This design was run with modified .lib files in place of the original ASAP7 PDK's. Gate delays, capacitances and power were changed (see the excerpt below), so these are not the results of the original ASAP7. The PDK's .lef, .gds and wire RC files are unchanged.

**config.mk**
```make
export PLATFORM = asap7
export DESIGN_NAME = l2_cacheline_adaptor
export DESIGN_NICKNAME = d
export VERILOG_FILES = /design/src/rtl/l2_cache_pkg.sv /design/src/rtl/l2_line_shift_buffer.sv /design/src/rtl/l2_cacheline_adaptor.sv
export SDC_FILE = /design/constraint.sdc
export NUM_CORES = 1
export LEC_CHECK = 0
export BC_NLDM_LIB_FILES = /design/modified/asap7sc7p5t_AO_RVT_FF_nldm_211120.lib /design/modified/asap7sc7p5t_INVBUF_RVT_FF_nldm_220122.lib /design/modified/asap7sc7p5t_OA_RVT_FF_nldm_211120.lib /design/modified/asap7sc7p5t_SIMPLE_RVT_FF_nldm_211120.lib /design/modified/asap7sc7p5t_SEQ_RVT_FF_nldm_220123.lib
export BUFFER_PORTS_ARGS = -buffer_cell BUFx2_ASAP7_75t_R
export CORE_MARGIN = 2.5
export CORE_UTILIZATION = 45
export CORNER = BC
export DETAILED_ROUTE_END_ITERATION = 10
export PLACE_DENSITY = 0.69
export SLEW_MARGIN = 15
export SYNTH_ARGS = -nofsm -noshare
export SYNTH_HDL_FRONTEND = slang
export SYNTH_HIERARCHICAL = 1
export SYNTH_MINIMUM_KEEP_SIZE = 0
export SYNTH_SLANG_ARGS = --single-unit
```
**constraint.sdc**
```tcl
# times in ps, capacitances in fF
create_clock -name clk -period 390 [get_ports clk]
set_input_delay 39 -clock clk [delete_from_list [all_inputs] [get_ports clk]]
set_output_delay 39 -clock clk [all_outputs]
set_load 0.5 [all_outputs]
```
**src/rtl/l2_cache_pkg.sv**
```systemverilog
// Shared types and constants for the L2 physical-memory side.
// Contents: line/beat geometry, line/beat/address typedefs, adaptor FSM
// state enum, and a line-alignment helper.
package l2_cache_pkg;

  localparam int unsigned LINE_W     = 256;
  localparam int unsigned BURST_W    = 64;
  localparam int unsigned ADDR_W     = 32;
  localparam int unsigned BEATS      = LINE_W / BURST_W;
  localparam int unsigned BEAT_IDX_W = $clog2(BEATS);
  localparam int unsigned OFFSET_W   = $clog2(LINE_W / 8);

  typedef logic [LINE_W-1:0]     line_t;
  typedef logic [BURST_W-1:0]    beat_t;
  typedef logic [BEAT_IDX_W-1:0] beat_idx_t;
  typedef logic [ADDR_W-1:0]     addr_t;

  typedef enum logic [1:0] {
    IDLE  = 2'd0,
    READ  = 2'd1,
    WRITE = 2'd2,
    DONE  = 2'd3
  } adaptor_state_t;

  // Clear the byte-offset-within-line bits.
  function automatic addr_t line_align(input addr_t a);
    return {a[ADDR_W-1:OFFSET_W], OFFSET_W'(0)};
  endfunction

endpackage

```
**src/rtl/l2_line_shift_buffer.sv**
```systemverilog
// One-line buffer addressed in BURST_W beats.
// Ports:
//   clk, rst_n        clock, async active-low reset (buffer clears to 0)
//   i_load, i_line    load a whole line (takes priority over a beat write)
//   i_beat_we         write i_beat_data into beat i_beat_idx
//   i_beat_idx        beat index for both write-in and read-out
//   i_beat_data       incoming beat
//   o_beat_c          current contents of beat i_beat_idx (combinational)
//   o_line_merge_c    buffer with this cycle's beat write already applied
module l2_line_shift_buffer
  import l2_cache_pkg::*;
(
  input  logic      clk,
  input  logic      rst_n,
  input  logic      i_load,
  input  line_t     i_line,
  input  logic      i_beat_we,
  input  beat_idx_t i_beat_idx,
  input  beat_t     i_beat_data,
  output beat_t     o_beat_c,
  output line_t     o_line_merge_c
);

  logic [BEATS-1:0][BURST_W-1:0] r_line;
  logic [BEATS-1:0][BURST_W-1:0] w_merge;

  // Next-line view: lets the owner capture a complete line on the last beat.
  always_comb begin
    w_merge = r_line;
    if (i_beat_we) begin
      w_merge[i_beat_idx] = i_beat_data;
    end
  end

  always_ff @(posedge clk or negedge rst_n) begin
    if (!rst_n) begin
      r_line <= '0;
    end else if (i_load) begin
      r_line <= i_line;
    end else if (i_beat_we) begin
      r_line <= w_merge;
    end
  end

  assign o_beat_c       = r_line[i_beat_idx];
  assign o_line_merge_c = line_t'(w_merge);

endmodule

```
**src/rtl/l2_cacheline_adaptor.sv**
```systemverilog
// Responder for L2 whole-line pmem requests; issues BEATS-beat bursts to
// main memory and returns a one-cycle pmem_resp when the line is done.
// Ports:
//   clk, rst_n                 clock, async active-low reset
//   pmem_read/pmem_write       L2 line request (held until pmem_resp)
//   pmem_address, pmem_wdata   L2 line address / write line
//   pmem_rdata, pmem_resp      assembled read line / completion pulse
//   mem_read/mem_write         burst request to memory
//   mem_address                line-aligned burst address
//   mem_wdata                  current write beat (combinational from counter)
//   mem_rdata, mem_resp        current read beat / per-beat acknowledge
//   rd_count, wr_count         completed line reads/writes
// Build option: define L2_CACHELINE_ADAPTOR_PERF_EN to build the line
// counters; otherwise rd_count/wr_count are tied to 0.
module l2_cacheline_adaptor
  import l2_cache_pkg::*;
(
  input  logic               clk,
  input  logic               rst_n,
  input  logic               pmem_read,
  input  logic               pmem_write,
  input  logic [ADDR_W-1:0]  pmem_address,
  input  logic [LINE_W-1:0]  pmem_wdata,
  output logic [LINE_W-1:0]  pmem_rdata,
  output logic               pmem_resp,
  output logic               mem_read,
  output logic               mem_write,
  output logic [ADDR_W-1:0]  mem_address,
  output logic [BURST_W-1:0] mem_wdata,
  input  logic [BURST_W-1:0] mem_rdata,
  input  logic               mem_resp,
  output logic [31:0]        rd_count,
  output logic [31:0]        wr_count
);

  adaptor_state_t r_state;
  beat_idx_t      r_beat;
  addr_t          r_addr;
  logic           r_mem_read;
  logic           r_mem_write;
  logic           r_pmem_resp;
  line_t          r_rdata;

  logic           w_load;
  logic           w_beat_we;
  logic           w_last;
  beat_t          w_beat;
  line_t          w_line_merge;

  assign w_load    = (r_state == IDLE) && pmem_write;
  assign w_beat_we = (r_state == READ) && mem_resp;
  assign w_last    = (r_beat == BEAT_IDX_W'(BEATS - 1));

  l2_line_shift_buffer u_buf (
    .clk            (clk),
    .rst_n          (rst_n),
    .i_load         (w_load),
    .i_line         (pmem_wdata),
    .i_beat_we      (w_beat_we),
    .i_beat_idx     (r_beat),
    .i_beat_data    (mem_rdata),
    .o_beat_c       (w_beat),
    .o_line_merge_c (w_line_merge)
  );

  // Adaptor FSM; write wins when both requests are high in IDLE.
  always_ff @(posedge clk or negedge rst_n) begin
    if (!rst_n) begin
      r_state     <= IDLE;
      r_beat      <= '0;
      r_addr      <= '0;
      r_mem_read  <= 1'b0;
      r_mem_write <= 1'b0;
      r_pmem_resp <= 1'b0;
      r_rdata     <= '0;
    end else begin
      r_pmem_resp <= 1'b0;
      case (r_state)
        IDLE: begin
          if (pmem_write) begin
            r_state     <= WRITE;
            r_mem_write <= 1'b1;
            r_addr      <= line_align(pmem_address);
            r_beat      <= '0;
          end else if (pmem_read) begin
            r_state    <= READ;
            r_mem_read <= 1'b1;
            r_addr     <= line_align(pmem_address);
            r_beat     <= '0;
          end
        end
        READ: begin
          if (mem_resp) begin
            r_beat <= BEAT_IDX_W'(r_beat + 1'b1);
            if (w_last) begin
              r_state     <= DONE;
              r_mem_read  <= 1'b0;
              r_pmem_resp <= 1'b1;
              // Capture including the beat arriving this cycle.
              r_rdata     <= w_line_merge;
            end
          end
        end
        WRITE: begin
          if (mem_resp) begin
            r_beat <= BEAT_IDX_W'(r_beat + 1'b1);
            if (w_last) begin
              r_state     <= DONE;
              r_mem_write <= 1'b0;
              r_pmem_resp <= 1'b1;
            end
          end
        end
        DONE: begin
          r_state <= IDLE;
        end
        default: begin
          r_state <= IDLE;
        end
      endcase
    end
  end

  assign pmem_rdata  = r_rdata;
  assign pmem_resp   = r_pmem_resp;
  assign mem_read    = r_mem_read;
  assign mem_write   = r_mem_write;
  assign mem_address = r_addr;
  assign mem_wdata   = (r_state == WRITE) ? w_beat : '0;

`ifdef L2_CACHELINE_ADAPTOR_PERF_EN
  logic        r_is_write;
  logic [31:0] r_rd_count;
  logic [31:0] r_wr_count;

  // Line counters bump on leaving DONE; r_is_write remembers the accepted kind.
  always_ff @(posedge clk or negedge rst_n) begin
    if (!rst_n) begin
      r_is_write <= 1'b0;
      r_rd_count <= '0;
      r_wr_count <= '0;
    end else begin
      if (r_state == IDLE) begin
        r_is_write <= pmem_write;
      end
      if (r_state == DONE) begin
        if (r_is_write) begin
          r_wr_count <= r_wr_count + 32'd1;
        end else begin
          r_rd_count <= r_rd_count + 32'd1;
        end
      end
    end
  end

  assign rd_count = r_rd_count;
  assign wr_count = r_wr_count;
`else
  assign rd_count = '0;
  assign wr_count = '0;
`endif

endmodule
```
**asap7_excerpts/config.mk**
```make
# From asap7/config.mk (excerpt)
# A value set with ?= is a default, which the design's own settings replace.
export DONT_USE_CELLS          = *x1p*_ASAP7* *xp*_ASAP7*
export DONT_USE_CELLS          += SDF* ICG*
export PLACE_DENSITY ?= 0.60
export MIN_ROUTING_LAYER       ?= M2
export MIN_CLK_ROUTING_LAYER   ?= M4
export MAX_ROUTING_LAYER       ?= M7
```
**asap7_excerpts/tech.lef**
```lef
# From asap7/lef/asap7_tech_1x_201209.lef (excerpt)
LAYER M2
  TYPE ROUTING ;
  DIRECTION HORIZONTAL ;
  WIDTH 0.018 ;
  PITCH 0.045 0.036 ;
END M2
LAYER M3
  TYPE ROUTING ;
  DIRECTION VERTICAL ;
  PITCH 0.036 ;
  WIDTH 0.018 ;
END M3
LAYER M4
  TYPE ROUTING ;
  DIRECTION HORIZONTAL ;
  PITCH 0.048 ;
  WIDTH 0.024 ;
END M4
LAYER M5
  TYPE ROUTING ;
  DIRECTION VERTICAL ;
  PITCH 0.048 ;
  WIDTH 0.024 ;
END M5
LAYER M6
  TYPE ROUTING ;
  DIRECTION HORIZONTAL ;
  PITCH 0.064 ;
  WIDTH 0.032 ;
END M6
LAYER M7
  TYPE ROUTING ;
  DIRECTION VERTICAL ;
  PITCH 0.064 ;
  WIDTH 0.032 ;
  TYPE ROUTING ;
  DIRECTION VERTICAL ;
END M7
# From asap7/lef/asap7sc7p5t_28_R_1x_220121a.lef (excerpt)
SITE asap7sc7p5t
  CLASS CORE ;
  SIZE 0.054 BY 0.270 ;
END asap7sc7p5t
```
**asap7_excerpts/setRC.tcl**
```tcl
# From asap7/setRC.tcl (excerpt)
# kohm/um and fF/um, for estimates until the routed wires are extracted.
set_layer_rc -layer M2 -resistance 4.62311E-02 -capacitance 1.84542E-01
set_layer_rc -layer M3 -resistance 3.63251E-02 -capacitance 1.53955E-01
set_layer_rc -layer M4 -resistance 2.03083E-02 -capacitance 1.89434E-01
set_layer_rc -layer M5 -resistance 1.93005E-02 -capacitance 1.71593E-01
set_layer_rc -layer M6 -resistance 1.18619E-02 -capacitance 1.76146E-01
set_layer_rc -layer M7 -resistance 1.25311E-02 -capacitance 1.47030E-01
set_wire_rc -signal -resistance 3.23151E-02 -capacitance 1.73323E-01
set_wire_rc -clock -resistance 5.13971E-02 -capacitance 1.44549E-01
```
**asap7_excerpts/modified/cells.lib**
```liberty
/* modified .lib: these are not the original PDK's values */
/* Excerpt of the modified library that the flow read. Cells: for some kinds of gate, the type with
   the most instances after synthesis (run 1). It also covers part of the worst setup path after
   synthesis (run 1). Some of that path's arcs have their delay table, with only the index points
   near the path's slews and loads. Of an arc's conditions, only those that set its delay on the
   path are kept. Further tables are examples, with their first few index points only. All files
   have the units and conditions of the first. Everything else is left out. */
/* /design/modified/asap7sc7p5t_AO_RVT_FF_nldm_211120.lib (modified) */
library (asap7sc7p5t_AO_RVT_FF_nldm_211120) {
  delay_model : table_lookup;
  capacitive_load_unit (1,ff);
  leakage_power_unit : "1pW";
  time_unit : "1ps";
  voltage_unit : "1V";
  nom_voltage : 0.77;
  lu_table_template (delay_template_7x7_x1) {
    variable_1 : input_net_transition;
    variable_2 : total_output_net_capacitance;
  }
  power_lut_template (power_template_7x7_x1) {
    variable_1 : input_transition_time;
    variable_2 : total_output_net_capacitance;
  }
  cell (AO21x1_ASAP7_75t_R) {
    area : 0.08748;
    leakage_power () {
      value : 91.0368;
    }
    pin (Y) {
      direction : output;
      function : "(A1 * A2) + (B)";
      timing () {
        related_pin : "B";
        timing_sense : positive_unate;
        timing_type : combinational;
        when : "(!A1 * A2)";
        cell_fall (delay_template_7x7_x1) {
          index_1 ("5, 10");
          index_2 ("0.72, 1.44");
          values ( \
            "18.5825, 21.2894", \
            "19.9649, 22.6739" \
          );
        }
      }
      internal_power () {
        related_pin : "B";
        when : "(!A1 * !A2)";
        rise_power (power_template_7x7_x1) {
          index_1 ("5, 10, 20");
          index_2 ("0.72, 1.44, 2.88");
          values ( \
            "0.104633, 0.109555, 0.113824", \
            "0.0996089, 0.103659, 0.108078", \
            "0.0966672, 0.100339, 0.105005" \
          );
        }
      }
    }
    pin (A1) {
      direction : input;
      capacitance : 0.644808;
    }
    pin (A2) {
      direction : input;
      capacitance : 0.65954;
    }
    pin (B) {
      direction : input;
      capacitance : 0.659842;
    }
  }
}
/* /design/modified/asap7sc7p5t_INVBUF_RVT_FF_nldm_220122.lib (modified) */
library (asap7sc7p5t_INVBUF_RVT_FF_nldm_211120) {
  lu_table_template (delay_template_7x7_x1) {
    variable_1 : input_net_transition;
    variable_2 : total_output_net_capacitance;
  }
  cell (BUFx2_ASAP7_75t_R) {
    area : 0.0729;
    leakage_power () {
      value : 65.2339;
    }
    pin (Y) {
      direction : output;
      function : "A";
    }
    pin (A) {
      direction : input;
      capacitance : 0.784777;
    }
  }
  cell (BUFx6f_ASAP7_75t_R) {
    area : 0.1458;
    pin (Y) {
      direction : output;
      function : "A";
      timing () {
        related_pin : "A";
        timing_sense : positive_unate;
        timing_type : combinational;
        cell_fall (delay_template_7x7_x1) {
          index_1 ("5, 10, 20, 40");
          index_2 ("2.88, 5.76, 11.52, 23.04");
          values ( \
            "18.4261, 21.0029, 25.3332, 33.015", \
            "21.1169, 23.6749, 28.0371, 35.7034", \
            "25.9761, 28.5738, 32.8561, 40.5182", \
            "32.9504, 35.6922, 40.1731, 48.0004" \
          );
        }
      }
    }
    pin (A) {
      direction : input;
      capacitance : 1.8131;
    }
  }
  cell (INVx1_ASAP7_75t_R) {
    area : 0.04374;
    leakage_power () {
      value : 23.4837;
    }
    pin (Y) {
      direction : output;
      function : "!A";
    }
    pin (A) {
      direction : input;
      capacitance : 1.00506;
    }
  }
  cell (INVx2_ASAP7_75t_R) {
    area : 0.05832;
    pin (Y) {
      direction : output;
      function : "!A";
      timing () {
        related_pin : "A";
        timing_sense : negative_unate;
        timing_type : combinational;
        cell_rise (delay_template_7x7_x1) {
          index_1 ("5, 10, 20, 40");
          index_2 ("5.76, 11.52");
          values ( \
            "9.5262, 16.2699", \
            "10.9741, 17.7679", \
            "14.0966, 20.8873", \
            "18.8325, 27.0056" \
          );
        }
      }
    }
    pin (A) {
      direction : input;
      capacitance : 1.94106;
    }
  }
}
/* /design/modified/asap7sc7p5t_OA_RVT_FF_nldm_211120.lib (modified) */
library (asap7sc7p5t_OA_RVT_FF_nldm_211120) {
  lu_table_template (delay_template_7x7_x1) {
    variable_1 : input_net_transition;
    variable_2 : total_output_net_capacitance;
  }
  power_lut_template (power_template_7x7_x1) {
    variable_1 : input_transition_time;
    variable_2 : total_output_net_capacitance;
  }
  cell (OA211x2_ASAP7_75t_R) {
    area : 0.11664;
    leakage_power () {
      value : 71.4155;
    }
    pin (Y) {
      direction : output;
      function : "(A1 * B * C) + (A2 * B * C)";
      internal_power () {
        related_pin : "C";
        when : "(!A1 * A2 * B)";
        rise_power (power_template_7x7_x1) {
          index_1 ("5, 10");
          index_2 ("1.44, 2.88");
          values ( \
            "0.258802, 0.265568", \
            "0.256402, 0.262939" \
          );
        }
      }
    }
    pin (A1) {
      direction : input;
      capacitance : 0.779279;
    }
    pin (A2) {
      direction : input;
      capacitance : 0.821403;
    }
    pin (B) {
      direction : input;
      capacitance : 0.629304;
    }
    pin (C) {
      direction : input;
      capacitance : 0.644056;
    }
  }
  cell (OAI22x1_ASAP7_75t_R) {
    area : 0.1458;
    pin (Y) {
      direction : output;
      function : "(!A1 * !A2) + (!B1 * !B2)";
      timing () {
        related_pin : "A2";
        timing_sense : negative_unate;
        timing_type : combinational;
        when : "(!A1 * B1 * !B2)";
        cell_fall (delay_template_7x7_x1) {
          index_1 ("40, 80");
          index_2 ("0.72, 1.44, 2.88");
          values ( \
            "19.1735, 23.0357, 29.8468", \
            "23.6517, 28.7895, 37.6495" \
          );
        }
      }
    }
    pin (A1) {
      direction : input;
      capacitance : 1.7246;
    }
    pin (A2) {
      direction : input;
      capacitance : 1.92267;
    }
    pin (B1) {
      direction : input;
      capacitance : 1.59032;
    }
    pin (B2) {
      direction : input;
      capacitance : 1.79893;
    }
  }
}
/* /design/modified/asap7sc7p5t_SIMPLE_RVT_FF_nldm_211120.lib (modified) */
library (asap7sc7p5t_SIMPLE_RVT_FF_nldm_250407) {
  lu_table_template (delay_template_7x7) {
    variable_1 : input_net_transition;
    variable_2 : total_output_net_capacitance;
  }
  cell (AND5x1_ASAP7_75t_R) {
    area : 0.11664;
    cell_leakage_power : 71.6895;
    leakage_power () {
      value : 71.6895;
    }
    pin (Y) {
      direction : output;
      function : "(A * B * C * D * E)";
      timing () {
        related_pin : "D";
        timing_sense : positive_unate;
        timing_type : combinational;
        cell_fall (delay_template_7x7) {
          index_1 ("10, 20, 40, 80");
          index_2 ("5.76, 11.52, 23.04");
          values ( \
            "28.125, 40.7634, 65.8313", \
            "31.2852, 43.9138, 68.9891", \
            "36.5557, 49.1795, 74.2825", \
            "43.9753, 56.6585, 81.7615" \
          );
        }
      }
    }
    pin (A) {
      direction : input;
      capacitance : 0.803409;
    }
    pin (B) {
      direction : input;
      capacitance : 0.739875;
    }
    pin (C) {
      direction : input;
      capacitance : 0.737869;
    }
    pin (D) {
      direction : input;
      capacitance : 0.737412;
    }
    pin (E) {
      direction : input;
      capacitance : 0.795775;
    }
  }
  cell (NAND2x1_ASAP7_75t_R) {
    area : 0.08748;
    cell_leakage_power : 46.7346;
    leakage_power () {
      value : 46.7346;
    }
    pin (Y) {
      direction : output;
      function : "(!A) + (!B)";
      timing () {
        related_pin : "A";
        timing_sense : negative_unate;
        timing_type : combinational;
        cell_rise (delay_template_7x7) {
          index_1 ("5, 10, 20");
          index_2 ("0.72, 1.44");
          values ( \
            "7.13454, 8.97662", \
            "8.64246, 10.4955", \
            "11.3108, 13.5156" \
          );
        }
      }
    }
    pin (A) {
      direction : input;
      capacitance : 1.0574;
    }
    pin (B) {
      direction : input;
      capacitance : 1.05894;
    }
  }
  cell (NOR2x1_ASAP7_75t_R) {
    area : 0.08748;
    cell_leakage_power : 36.2396;
    leakage_power () {
      value : 36.2396;
    }
    pin (Y) {
      direction : output;
      function : "(!A * !B)";
      timing () {
        related_pin : "A";
        timing_sense : negative_unate;
        timing_type : combinational;
        cell_rise (delay_template_7x7) {
          index_1 ("5, 10, 20");
          index_2 ("0.72, 1.44, 2.88");
          values ( \
            "6.10934, 7.81028, 11.1371", \
            "7.20671, 8.96194, 12.3054", \
            "8.62048, 10.7132, 14.4283" \
          );
        }
      }
    }
    pin (A) {
      direction : input;
      capacitance : 1.23107;
    }
    pin (B) {
      direction : input;
      capacitance : 1.24773;
    }
  }
  cell (OR2x2_ASAP7_75t_R) {
    area : 0.08748;
    cell_leakage_power : 131.363;
    leakage_power () {
      value : 131.363;
    }
    pin (Y) {
      direction : output;
      function : "(A) + (B)";
      timing () {
        related_pin : "A";
        timing_sense : positive_unate;
        timing_type : combinational;
        cell_rise (delay_template_7x7) {
          index_1 ("5, 10");
          index_2 ("1.44, 2.88, 5.76");
          values ( \
            "14.1409, 16.4726, 20.5832", \
            "15.686, 18.0117, 22.1299" \
          );
        }
      }
    }
    pin (A) {
      direction : input;
      capacitance : 0.855437;
    }
    pin (B) {
      direction : input;
      capacitance : 0.852343;
    }
  }
  cell (TIEHIx1_ASAP7_75t_R) {
    area : 0.04374;
    cell_leakage_power : 1.1243;
    leakage_power () {
      value : 1.1243;
    }
    pin (H) {
      direction : output;
      function : "1";
    }
  }
  cell (XOR2x2_ASAP7_75t_R) {
    area : 0.16038;
    cell_leakage_power : 124.599;
    leakage_power () {
      value : 124.599;
    }
    pin (Y) {
      direction : output;
      function : "(A * !B) + (!A * B)";
      timing () {
        related_pin : "A";
        timing_sense : non_unate;
        timing_type : combinational;
        cell_rise (delay_template_7x7) {
          index_1 ("5, 10");
          index_2 ("1.44, 2.88, 5.76");
          values ( \
            "27.6957, 30.7953, 36.0718", \
            "29.4549, 32.5595, 37.8349" \
          );
        }
      }
    }
    pin (A) {
      direction : input;
      capacitance : 1.11533;
    }
    pin (B) {
      direction : input;
      capacitance : 1.21155;
    }
  }
}
/* /design/modified/asap7sc7p5t_SEQ_RVT_FF_nldm_220123.lib (modified) */
library (asap7sc7p5t_SEQ_RVT_FF_nldm_220123) {
  lu_table_template (delay_template_7x7) {
    variable_1 : input_net_transition;
    variable_2 : total_output_net_capacitance;
  }
  power_lut_template (passive_power_template_7x1) {
    variable_1 : input_transition_time;
  }
  cell (DFFASRHQNx1_ASAP7_75t_R) {
    area : 0.37908;
    leakage_power () {
      value : 137.283;
    }
    pin (QN) {
      direction : output;
      function : "IQN";
      timing () {
        related_pin : "CLK";
        timing_sense : non_unate;
        timing_type : rising_edge;
        cell_fall (delay_template_7x7) {
          index_1 ("5, 10, 20");
          index_2 ("1.44, 2.88");
          values ( \
            "37.6099, 43.4836", \
            "39.0394, 44.9139", \
            "41.6397, 47.5222" \
          );
        }
      }
    }
    pin (CLK) {
      direction : input;
      capacitance : 0.72957;
      internal_power () {
        when : "(!D * !RESETN * !SETN * !QN)";
        rise_power (passive_power_template_7x1) {
          index_1 ("5, 10");
          values ( \
            "0.317775, 0.313177" \
          );
        }
      }
    }
    pin (D) {
      direction : input;
      capacitance : 0.903972;
    }
    pin (RESETN) {
      direction : input;
      capacitance : 1.16422;
    }
    pin (SETN) {
      direction : input;
      capacitance : 1.68847;
    }
    ff (IQN,IQNN) {
      clear : "!SETN";
      clocked_on : "CLK";
      next_state : "!D";
      preset : "!RESETN";
    }
  }
}
```
The following results are with the modified .lib, not the original.
# == Word level (Yosys, flattened, before mapping) ==
# Index checks and enable logic that the tools add are counted.
# totals
n_memories,0
ram_bits,0
romBits,0
inputBits,357
ff_bits,551
wordCells,74
latch_bits,0
output_inout_bits,419
# classes
bitwise_logic,0
reduce_logical,16
mux,30
n_div,0
mul,0
addsub,1
shifts,0
magnitude_cmp,2
eq_ne,14
# ops
op,count
256-bit 2-to-1 mux,3
256-bit bitwise mux,1
64-bit 2-to-1 mux,3
64-bit binary-select mux with 2-bit select,1
64-bit demux with 2-bit select,1
32-bit 2-to-1 mux,2
2-bit 2-to-1 mux,7
"2-bit inequality test, second input constant",7
2-bit nonzero test,5
3-bit AND reduction,3
1-bit 2-to-1 mux,8
"2-bit == test, second input constant",3
2-bit one-hot mux with 3 select lines,1
5-bit AND reduction,1
"2-bit by 1-bit inequality test with 1-bit output, second input constant",2
1-bit one-hot mux with 2 select lines,2
2-bit one-hot mux with 2 select lines,1
4-bit AND reduction,1
1-bit logical AND,3
"2-bit by 3-bit < comparator with 1-bit output, second input constant",1
"3-bit inequality test, second input constant",1
"2-bit by 1-bit adder with 2-bit output, second input constant",1
"2-bit by 1-bit == test with 1-bit output, second input constant",1
"2-bit by 1-bit greater-or-equal comparator with 1-bit output, second input constant",1
3 further kinds,3

# == Logic depth before layout (Yosys ltp) ==
# Gate-level depths: netlist (run 1).
# depth
ltp_word,8
mapped_depth,11
depth_no_buf,7

# == Modules after synthesis ==
# The synthesis (run 1) kept the hierarchy.
# modules_own_cells
mod,n_inst,area_each_um2,seq_area_each_um2,cells_per_inst
l2_line_shift_buffer,1,288.057,97.044,2134
l2_cacheline_adaptor,1,207.328,109.933,1469

# == Least setup slack after synthesis (run 1) ==
# No wires, ideal clock.
# synth_timing
path_kind,register to register
startpoint,register r_state[0]
endpoint,"register r_rdata[108], in the netlist pmem_rdata[108]"
synth_period_minus_slack_ps,353.2
stages_incl_launch_ff,11
slack_ps,36.8
required_ps,384.3
arrival_ps,347.5
n_path_buf,4
setup_ps,5.7
path_cell_list,DFFASRHQNx1 -> BUFx6f -> INVx2 -> BUFx2 -> AND3x1 -> AND3x1 -> BUFx2 -> BUFx3 -> OAI22x1 -> AND5x1 -> AO21x1
# synth_via
elab_chain_cells,3
word_cells_on_any_way,4
cone_classes,eq/ne: 1; mux: 1; reduce/logical: 2
# synth_rtl
item,line,text
"start, declared",l2_cacheline_adaptor.sv:36,adaptor_state_t r_state;
"start signal, assigned",l2_cacheline_adaptor.sv:69,r_state <= IDLE;
"start signal, assigned",l2_cacheline_adaptor.sv:81,r_state <= WRITE;
"start signal, assigned",l2_cacheline_adaptor.sv:86,r_state <= READ;
2-bit by 1-bit == test with 1-bit output,l2_cacheline_adaptor.sv:51,assign w_beat_we = (r_state == READ) && mem_resp;
1-bit logical AND,l2_cacheline_adaptor.sv:51,
via w_beat_we,l2_cacheline_adaptor.sv:45,logic w_beat_we;
256-bit 2-to-1 mux,l2_line_shift_buffer.sv:30,if (i_beat_we) begin
via w_line_merge[108],l2_cacheline_adaptor.sv:48,line_t w_line_merge;
"end signal, assigned",l2_cacheline_adaptor.sv:100,r_rdata <= w_line_merge;
"end, declared",l2_cacheline_adaptor.sv:42,line_t r_rdata;
# The timed path passes the listed nets, and every way through them passes these cells.
# A chain may end at the register's enable or synchronous reset.

# == Final worst setup path (run 1) ==
# layout_timing
startpoint,register r_beat[0]
endpoint,output port mem_wdata[14]
# layout_via
elab_chain_cells,3
# layout_rtl
item,line,text
"start, declared",l2_cacheline_adaptor.sv:37,beat_idx_t r_beat;
"start signal, assigned",l2_cacheline_adaptor.sv:94,r_beat <= BEAT_IDX_W'(r_beat + 1'b1);
"start signal, assigned",l2_cacheline_adaptor.sv:106,r_beat <= BEAT_IDX_W'(r_beat + 1'b1);
64-bit binary-select mux with 2-bit select,l2_line_shift_buffer.sv:45,assign o_beat_c = r_line[i_beat_idx];
64-bit 2-to-1 mux (implied by the code),l2_line_shift_buffer.sv:45,
via w_beat[14],l2_cacheline_adaptor.sv:47,beat_t w_beat;
64-bit 2-to-1 mux,l2_cacheline_adaptor.sv:129,assign mem_wdata = (r_state == WRITE) ? w_beat : '0;
"end, declared",l2_cacheline_adaptor.sv:29,"output logic [BURST_W-1:0] mem_wdata,"
# The timed path passes the listed nets, and every way through them passes these cells. The select of a mux whose other input is x is not followed.

# == Use of the excerpt's cells after synthesis (run 1) ==
# synth_cell_usage
cell,count,total_area_um2
DFFASRHQNx1,546,206.978
BUFx2,393,28.650
INVx1,360,15.746
AO21x1,348,30.443
OR2x2,322,28.169
NAND2x1,320,27.994
OA211x2,257,29.976
OAI22x1,256,37.325
AND5x1,256,29.860
BUFx6f,34,4.957
INVx2,3,0.175
TIEHIx1,2,0.087
XOR2x2,1,0.160
NOR2x1,1,0.087
other types (18),504,54.777
total,3603,495.385

# == Worst setup path after synthesis (run 1), arc by arc ==
# No wires, ideal clock.
# synth_path_start
path_kind,register to register
launch_clock_arrival_ps,0.0
# synth_path_arcs
cell,pins,edge_in_out,in_slew_ps,output_load_fF,cell_delay_ps
DFFASRHQNx1,CLK -> QN,rise -> fall,0.0,1.81,37.7
BUFx6f,A -> Y,fall -> fall,19.6,7.05,29.3
INVx2,A -> Y,fall -> rise,15.3,6.59,13.6
BUFx2,A -> Y,rise -> rise,19.9,8.62,43.2
AND3x1,B -> Y,rise -> rise,45.0,7.10,39.3
AND3x1,C -> Y,rise -> rise,43.3,1.73,23.1
BUFx2,A -> Y,rise -> rise,14.5,8.07,39.7
BUFx3,A -> Y,rise -> rise,42.3,19.23,57.8
OAI22x1,A2 -> Y,rise -> fall,65.9,0.72,22.1
AND5x1,D -> Y,fall -> fall,27.7,0.66,22.1
AO21x1,B -> Y,fall -> fall,6.5,0.90,19.7
# synth_capture
arrival_ps,347.5
required_ps,384.3
slack_ps,36.8

The following results are with the modified .lib, not the original.
==> run_results.csv, run 1 <==
group,metric,value,unit
outcome,outcome,"finished, violations left",
outcome,violations,"setup timing",
global_routing,grtUsagem3,29.8,%
pwr,vdd_ir_drop_max,0.00930,V
sta,fin_crit,484,ps
floorplanning,dieWidth,38.2,um
setup_path,critPathKind,"reg2out",
pwr,leakage,337,nW
floorplanning,dieArea,1460,um^2
worst_hold_path,hold_class,"in2reg",
clocking,cts_tree,"done",
clocking,clkTransAtPathRegs,32,ps
global_routing,grt_util_m2,32.6,%
setup_path,ff2ff_path_depth,5,
drt,via_per_inst,8.08,
synthesis,synth_top_area_share,41.8,%
sta,fmax,2.07,GHz
sta,grt_setup_unrepaired,"true",
synthesis,syn_area,495,um^2
cells_and_area,drive_above_1_share,49.5,%
setup_path,startpoint_type,"flip-flop",
floorplanning,start_util,45.4,%
clocking,cts_buffers,28,
pwr,p_total,14.2,mW
placement,place_area,564,um^2
global_routing,grt_overflow,0,
sta,drv_slew,0,
placement,dp_hpwl,13.1,mm
run,cap_viol_max_count,0,
synthesis,ys_seq_area_share,41.8,%
cells_and_area,area_growth_syn_to_layout,38.1,%
worst_hold_path,whs_path_depth,5,
drt,drt_iter0_drc,1367,
global_routing,grt_max_degree,105,
sta,clock_skew,19.8,ps
drt,totalWireLength,20.1,mm
synthesis,syn-mean-instance-area,0.137,um^2
drt,wl_per_cell,3.19,um
placement,dp.cells,4907,
placement,place.gp.congestion,0.612,
synthesis,yosys_warnings,33,
setup_path,crit_start,"r_beat[0]",
floorplanning,fp.dieH,38.2,um
placement,pre_cts_ws,31.1,ps
floorplanning,rows,122,
global_routing,grt.m4_usage,6.63,%
synthesis,synthDistinctLibCells,32,
clocking,cts-root-buf,"BUFx8",
drt,postRouteAntennaNets,0,
setup_path,cp.required,351,ps
synthesis,synthFlopType,"DFFASRHQNx1",
sta,setup_viol,83,
setup_path,cp_max_fo,44,
cells_and_area,num_antenna_cells,0,
clocking,clock-sinks,546,
sta,setup_slack,-93.6,ps
setup_path,rr_endpoint,"pmem_rdata[11]",
clocking,clk_latency,148,ps
setup_path,r2r-start,"r_state[1]",
global_routing,grt_first_pass_wirelength,27.2,mm
drt,dr.pass1.iters,4,
clocking,cts_buffer_depth,3,
setup_path,reg2reg_slack,-8,ps
sta,relSlewSlack,17.6,%
drt,vias,50900,
worst_hold_path,hp-start,"mem_rdata[53]",
synthesis,synth_cells,3603,
floorplanning,pin_count,776,
clocking,htreeDepth,1,
sta,post-route-period-util,124,%
placement,port_buffers,701,
global_routing,grt_pass1_vias,42700,
setup_path,arrival,445,ps
cells_and_area,fin_cells,6299,
cells_and_area,nNetsFinal,6329,
cells_and_area,post-route-util,62.7,%
pwr,p_per_area,20700,nW/um^2
cells_and_area,fin_area,684,um^2
synthesis,synth.top_cells.by_area,"DFFASRHQNx1, OAI22x1, AO21x1",
synthesis,ys_top_cells_by_count,"DFFASRHQNx1, BUFx2, INVx1",
floorplanning,core_area,1090,um^2
drt,route.detailed.drc,0,
global_routing,grtUsageTotal,15.1,%
global_routing,grt_most_used_layer,"M2",
synthesis,ys_seq_elements,546,
sta,hold_viol,0,
synthesis,synthArstFlopShare,100,%
sta,setup_tns,-5306,ps
synthesis,yosysMostFrequentCell,"DFFASRHQNx1",
worst_hold_path,hold_path_end,"u_buf/r_line[117]",
synthesis,synth_top_area_cell,"DFFASRHQNx1",
sta,worst_hold_slack,3.95,ps
setup_path,endpoint_kind,"primary output",
sta,worstMarginPinSlew,264,ps
## cell usage in the layout (no fill, tap or decap), drive strengths merged
cell / Yosys / routed
XOR2: 1 / 1
OA21: 64 / 64
AO32: 1 / 1
BUF: 496 / 2254
OR2: 322 / 322
AND5: 256 / 256
AO31: 1 / 1
AO21: 348 / 348
AOI21: 3 / 3
NOR2: 1 / 1
NAND3: 1 / 1
OR5: 192 / 192
OAI21: 65 / 65
OR4: 2 / 2
NAND2: 323 / 323
OAI22: 256 / 256
OA211: 257 / 257
DFFASRHQN: 546 / 546
TIEHI: 2 / 546
AOI22: 1 / 1
AND3: 72 / 75
INV: 363 / 380
TIELO: 1 / 69
OR3: 1 / 1
AND2: 28 / 28
## logic make-up (layout without fill, tap and decap cells)
family          after synthesis  in the layout  share of synthesized area, %
compound gates              996            996                          22.8
xor+xnor                      1              1                        0.0324
buf+inv                     859           2634                          11.5
flops                       546            546                          41.8
other cells                   3            615                        0.0265
simple gates               1198           1201                          23.9
## layer usage
metal  wire (um)  share of wire, %
M3          9530                47
M4          3550                18
M5          1150               5.7
M2          5850                29
M7             0                 0
M6             1            0.0050
## where the power goes
part	total, mW	leakage, nW	internal (mW)	switching (mW)
clock network	1.69	8.55	0.628	1.06
registers	4.13	44.5	3.18	0.948
logic	8.36	284	3.71	4.66
total	14.2	337	7.51	6.67
## how the worst max path moves through the flow
stage                 endpoint  slack [ps]  cells past startpoint
4_1_cts          mem_wdata[31]         -88                      8
3_3_place_gp     mem_wdata[13]          32                      6
2_1_floorplan  pmem_rdata[108]          37                     10
6_report         mem_wdata[14]         -94                      6
5_1_grt          mem_wdata[45]        -105                      8
3_5_place_dp     mem_wdata[13]          31                      6
## what timing repair did
| item | CTS | global route |
|---|---|---|
| hold endpoints to repair | 809 | 512 |
| hold buffers | 998 | 283 |
| setup buffers | 14 | 16 |
| endpoints found under the setup margin | 64 | 234 |
| pin swaps | 17 | 6 |
| gates cloned | 17 | 11 |
## area by class of cell
cell class / count / area, um^2
Clock inverter: 15 / 1.21
Tie cell: 615 / 26.9
Timing Repair inverter: 2 / 0.204
Fill cell: 5321 / 406
Tap cell: 306 / 8.92
Sequential cell: 546 / 207
Clock buffer: 36 / 10.6
Inverter: 363 / 16.2
Multi-Input combinational cell: 2198 / 232
Timing Repair Buffer: 2218 / 181
## critical path: stages, from the launching register on
cell,delay [ps]
DFFASRHQNx1,68
INVx4,27
BUFx10,55
OA211x2,59
AO21x1,23
AND3x1,14
BUFx2,23
## sequential cells by signal, summed over array words and instances, names as in the netlist
signal and cells:
pmem_resp 1, u_buf/r_line 256, mem_write 1, r_beat 2, pmem_rdata 256, mem_address 27, mem_read 1, r_state 2
Note: power is estimated with default switching activity, not from simulation.
==> inputs of run 2 (changes only) <==
PLACE_DENSITY = 0.7   (was 0.69)
SYNTH_HIERARCHICAL = unset   (was 1)
SYNTH_MINIMUM_KEEP_SIZE = unset   (was 0)
clock period = 490 ps   (was 390 ps; I/O delays follow)
The following results are with the modified .lib, not the original.
==> run_results.csv, run 2 <==
group,metric,value,unit
global_routing,grt_overflow,0,
drt,postRouteAntennaNets,0,
drt,drt_iter0_drc,1278,
synthesis,synthFlopType,"DFFASRHQNx1",
pwr,vdd_ir_drop_max,0.00550,V
placement,port_buffers,701,
drt,dr.pass1.iters,5,
outcome,outcome,"complete, no violations",
sta,setup_viol,0,
setup_path,crit_buf_inv,3,
clocking,clk_latency,141,ps
sta,post-route-period-util,98.1,%
setup_path,cp_slowest_stage_delay,63,ps
sta,fin_crit,480,ps
synthesis,syn_area,392,um^2
clocking,htreeDepth,1,
global_routing,grt_max_degree,96,
setup_path,cp_max_fo,46,
cells_and_area,area_growth_syn_to_layout,46.6,%
drt,vias,39000,
sta,hold_viol,0,
clocking,cts-root-buf,"BUFx8",
sta,drv_slew,0,
sta,grt_setup_unrepaired,"false",
synthesis,synth_top_area_cell,"DFFASRHQNx1",
floorplanning,rows,108,
setup_path,cp_slowest_cell,"OA211x2",
synthesis,synth_cells,2566,
cells_and_area,drive_above_1_share,53.6,%
drt,wl_per_cell,2.83,um
setup_path,path_cells,"BUFx6f, BUFx10, OA211x2, OA21x2, BUFx2",
floorplanning,pin_count,776,
setup_path,critPathKind,"reg2out",
synthesis,synthArstFlopShare,100,%
run,cap_viol_max_count,0,
sta,fmax,2.08,GHz
synthesis,yosys_warnings,1,
cells_and_area,multi_input_area,137,um^2
clocking,cts_tree,"done",
placement,dp.cells,3945,
synthesis,synth_top_area_share,52.8,%
clocking,clkTransAtPathRegs,30,ps
setup_path,startpoint_type,"flip-flop",
clocking,cts_buffer_depth,3,
cells_and_area,regArea,207,um^2
cells_and_area,mostFrequentLayoutCells,"BUFx2, INVx1, DFFASRHQNx1, TIEHIx1, AO222x2",
global_routing,grt_pass1_vias,31100,
sta,worstMarginPinSlew,254,ps
floorplanning,fp.dieH,34.5,um
global_routing,grt_first_pass_wirelength,19.6,mm
floorplanning,dieWidth,34.5,um
cells_and_area,num_antenna_cells,0,
sta,setup_tns,0,ps
synthesis,yosysMostFrequentCell,"INVx1",
synthesis,ys_seq_elements,546,
floorplanning,dieArea,1190,um^2
pwr,leakage,243,nW
cells_and_area,post-route-util,66.9,%
synthesis,ys_top_cells_by_count,"INVx1, DFFASRHQNx1, AO222x2",
synthesis,syn-mean-instance-area,0.153,um^2
cells_and_area,nNetsFinal,5418,
cells_and_area,fillers,3668,
worst_hold_path,hold_class,"in2reg",
synthesis,synth.top_cells.by_area,"DFFASRHQNx1, AO222x2, INVx1",
drt,totalWireLength,15.1,mm
drt,route.detailed.drc,0,
placement,place.gp.congestion,0.590,
setup_path,arrival,431,ps
clocking,clock-sinks,546,
global_routing,grtUsageTotal,13.3,%
synthesis,ys_seq_area_share,52.8,%
sta,clock_skew,14.0,ps
clocking,cts_buffers,27,
setup_path,cp.required,441,ps
sta,relSlewSlack,20.8,%
pwr,p_per_area,15800,nW/um^2
floorplanning,start_util,45.6,%
floorplanning,core_area,860,um^2
setup_path,critPathTopFamily,"buffers and inverters",
synthesis,synthDistinctLibCells,26,
setup_path,endpoint_kind,"primary output",
drt,via_per_inst,7.29,
cells_and_area,fin_cells,5350,
placement,dp_hpwl,9.75,mm
cells_and_area,mostFrequentLayoutCell,"BUFx2",
==> run 2: timing repair <==
| action | CTS | global route |
|---|---|---|
| setup endpoints to repair | 63 | 29 |
| hold endpoints to repair | 394 | 349 |
| hold buffers | 801 | 552 |
| setup buffers | 4 | 0 |
| pin swaps | 0 | 4 |
==> run 2: cells by family after synthesis <==
family	synth area share (%)
other	0.0223
buffers and inverters	12.4
DFF	52.8
and+or+nand+nor	9.72
AOI/OAI and AO/OA	25.0
xor gates and xnor gates	0.0818
==> run 2: final timing paths <==
check	startpoint	cells after the start	endpoint	slack [ps]
setup / recovery	r_beat[0]	5	mem_wdata[16]	10
hold / removal	mem_rdata[15]	5	pmem_rdata[207]	3
setup reg to reg	r_beat[1]	6	pmem_rdata[219]	54
hold reg to reg	u_buf.r_line[107]	2	pmem_rdata[107]	33
max in group asynchronous	rst_n	4	pmem_rdata[227]	371
min in group asynchronous	rst_n	4	pmem_rdata[248]	10
==> run 2: routing by layer <==
layer  part of all wire [%]  wire length (um)  up-vias  global-route usage (%)
M1                        -                 -    13100                       -
M2                       27              4070    20400                    28.1
M3                       47              7150     4768                    26.1
M4                       20              2950      770                    6.90
M5                      6.3               950       16                    4.04
M6                     0.12                18        0                  0.0975
M7                        0                 0        -                       0
==> run 2: area by class of cell <==
cell class	count	share of cell area, %
timing repair buffer	2143	28.0
sequential	546	36.0
multi-input combinational	1179	23.9
clock inverter	9	0.150
tap	271	1.37
inverter	549	4.18
clock buffer	38	1.74
tie	615	4.68
==> run 2: power by group <==
| group | switching (mW) | internal, mW | total (mW) |
|---|---|---|---|
| logic | 2.26 | 2.27 | 4.53 |
| registers | 0.757 | 2.55 | 3.30 |
| clock network | 0.794 | 0.453 | 1.25 |
| total | 3.82 | 5.27 | 9.08 |
==> run 2: worst register-to-register path: cells and delay by family (launching register included) <==
kind | cells | stage delay (ps)
compound gates | 1 | 22
simple gates | 2 | 155
buf+inv | 3 | 187
flops | 1 | 61
==> run 2: per-stage QoR <==
stage	cell area [um^2]	hold slack (ps)	total power, mW	worst slack (ps)
after floorplan	419	33.3	5.95	199
after global placement	464	43.6	7.03	96.4
after detailed placement	464	43.9	7.06	91.2
after CTS	534	-67.5	8.79	2.57
after global routing	575	-2.29	9.33	0.462
final	575	3.24	9.08	9.54
==> inputs of run 3 (changes only) <==
ABC_AREA = 1   (was unset)
PLACE_DENSITY = 0.68   (was 0.7)
The following results are with the modified .lib, not the original.
==> run_results.csv, run 3 <==
group,metric,value,unit
cells_and_area,post-route-util,63.5,%
placement,port_buffers,701,
setup_path,path_cells,"NOR2x2, BUFx10, AOI22x1, AOI21x1, BUFx2",
synthesis,ys_seq_elements,546,
placement,dp_hpwl,11.9,mm
setup_path,cp.required,441,ps
sta,relSlewSlack,11.8,%
synthesis,synthDistinctLibCells,24,
setup_path,critPathTopFamily,"buffers and inverters",
clocking,clkTransAtPathRegs,31,ps
floorplanning,rows,124,
placement,place.gp.congestion,0.598,
worst_hold_path,hp-start,"pmem_wdata[4]",
cells_and_area,fin_cells,6981,
sta,setup_viol,0,
drt,drt_iter0_drc,772,
drt,wl_per_cell,2.58,um
setup_path,crit_buf_inv,2,
global_routing,grt_first_pass_wirelength,24.3,mm
clocking,cts_buffer_depth,3,
run,cap_viol_max_count,0,
setup_path,r2r-start,"r_beat[0]",
cells_and_area,drive_above_1_share,37.0,%
clocking,htreeDepth,1,
clocking,cts_buffers,28,
drt,vias,46000,
placement,dp.cells,5316,
setup_path,reg2reg_slack,38,ps
floorplanning,dieWidth,38.9,um
global_routing,grt_pass1_vias,39000,
drt,postRouteAntennaNets,0,
synthesis,yosys_warnings,1,
drt,route.detailed.drc,0,
cells_and_area,num_antenna_cells,0,
drt,via_per_inst,6.58,
placement,pre_cts_ws,81.9,ps
synthesis,syn-mean-instance-area,0.133,um^2
synthesis,synth.top_cells.by_area,"DFFASRHQNx1, NAND2x1, NAND3x1",
floorplanning,pin_count,776,
clocking,clk_latency,148,ps
sta,drv_slew,0,
setup_path,ff2ff_path_depth,10,
cells_and_area,mostFrequentLayoutCells,"BUFx2, NAND2x1, INVx1, DFFASRHQNx1, TIEHIx1",
clocking,clock-sinks,546,
setup_path,critPathKind,"reg2out",
synthesis,syn_area,518,um^2
synthesis,synth_cells,3899,
outcome,outcome,"complete, no violations",
sta,post-route-period-util,99.5,%
setup_path,rr_endpoint,"u_buf.r_line[77]",
sta,hold_viol,0,
pwr,p_per_area,14600,nW/um^2
floorplanning,start_util,45.7,%
sta,grt_setup_unrepaired,"true",
drt,m2Wirelength,5.52,mm
clocking,cts_tree,"done",
sta,worstMarginPinSlew,282,ps
sta,fin_crit,487,ps
cells_and_area,mostFrequentLayoutCell,"BUFx2",
pwr,leakage,293,nW
drt,wl_m4,2.86,mm
worst_hold_path,hold_path_end,"u_buf.r_line[4]",
drt,dr.pass1.iters,6,
worst_hold_path,whs_path_depth,7,
sta,setup_slack,2.61,ps
synthesis,ys_seq_area_share,39.9,%
synthesis,yosysMostFrequentCell,"NAND2x1",
cells_and_area,area_growth_syn_to_layout,39.0,%
drt,totalWireLength,18.0,mm
global_routing,grt_overflow,0,
sta,fmax,2.05,GHz
synthesis,synth_top_area_cell,"DFFASRHQNx1",
floorplanning,dieArea,1520,um^2
global_routing,grtUsageTotal,13.0,%
synthesis,synthArstFlopShare,100,%
floorplanning,fp.dieH,38.9,um
setup_path,cp_slowest_cell,"DFFASRHQNx1",
synthesis,synthFlopType,"DFFASRHQNx1",
synthesis,synth_top_area_share,39.9,%
pwr,vdd_ir_drop_max,0.00676,V
worst_hold_path,hold_class,"in2reg",
synthesis,ys_top_cells_by_count,"NAND2x1, INVx1, DFFASRHQNx1",
drt,m3_length,8.83,mm
global_routing,grt_max_degree,79,
setup_path,arrival,438,ps
clocking,cts-root-buf,"BUFx8",
setup_path,startpoint_type,"flip-flop",
setup_path,cp_slowest_stage_delay,69,ps
sta,clock_skew,19.4,ps
floorplanning,core_area,1130,um^2
setup_path,cp_max_fo,49,
cells_and_area,nNetsFinal,7005,
setup_path,endpoint_kind,"primary output",
-- run 3: repair_timing --
action,4_1_cts,5_1_grt
hold buffers,1076,512
cloned,3,3
endpoints found under the setup margin,52,60
pin swaps,2,6
hold endpoints to repair,600,541
setup buffers,6,9
-- run 3: area by class of cell --
| cell class | instances | area, um^2 |
|---|---|---|
| clock inverters | 9 | 0.744 |
| clock buffers | 43 | 10.5 |
| well taps | 311 | 9.07 |
| tie cells | 615 | 26.9 |
| inverters | 622 | 27.4 |
| multi-input cells | 2444 | 258 |
| flip-flops and latches | 546 | 207 |
| repair buffers | 2391 | 181 |
| fillers | 5587 | 413 |
-- run 3: routing by layer --
metal	GRT usage, %	share of wire [%]
M5	3.81	4.5
M7	0	0.022
M6	0	0
M2	27.9	31
M3	26.2	49
M4	5.76	16
-- run 3: worst reg2reg max path, stage delays in order (launching register included) --
cell	delay, ps
DFFASRHQNx1	69
BUFx3	37
BUFx3	24
NOR2x1	50
INVx1	29
NOR2x2	54
BUFx3	98
NAND2x1	30
NAND3x1	11
NAND2x1	9
BUFx2	23
-- run 3: worst max path at each step --
stage | from | to | slack (ps) | cells after the start
finish | r_beat[0] | mem_wdata[25] | 3 | 5
global route | r_beat[0] | mem_wdata[30] | -5 | 5
CTS | r_state[1] | mem_wdata[4] | 2 | 5
detailed placement | mem_resp | u_buf.r_line[251] | 82 | 7
global placement | mem_resp | u_buf.r_line[192] | 85 | 7
floorplan | r_beat[0] | mem_wdata[10] | 226 | 6
-- run 3: power breakdown --
part | leakage [nW] | switching [mW] | total [mW] | internal, mW
Clock | 8.05 | 0.828 | 1.30 | 0.475
Sequential | 43.5 | 0.469 | 2.94 | 2.47
Combinational | 241 | 3.70 | 6.26 | 2.56
-- run 3: kinds of logic (layout without fill, tap and decap cells) --
logic type	Yosys count	after routing	share of synthesized area, %
and+or+nand+nor	2090	2093	41.5
AOI/OAI and AO/OA	351	351	8.11
DFF	546	546	39.9
buffers and inverters	910	3065	10.4
other	2	615	0.0169
-- run 3: metrics by stage --
step | power [mW] | cell area, um^2 | hold WS (ps) | TNS [ps]
3_5_place_dp | 8.25 | 588 | 47.2 | 0
5_1_grt | 10.8 | 720 | -2.64 | -20.4
6_report | 10.5 | 720 | 4.16 | 0
4_1_cts | 10.2 | 680 | -77.0 | 0
3_3_place_gp | 8.21 | 588 | 47.7 | 0
2_1_floorplan | 7.07 | 545 | 33.3 | 0
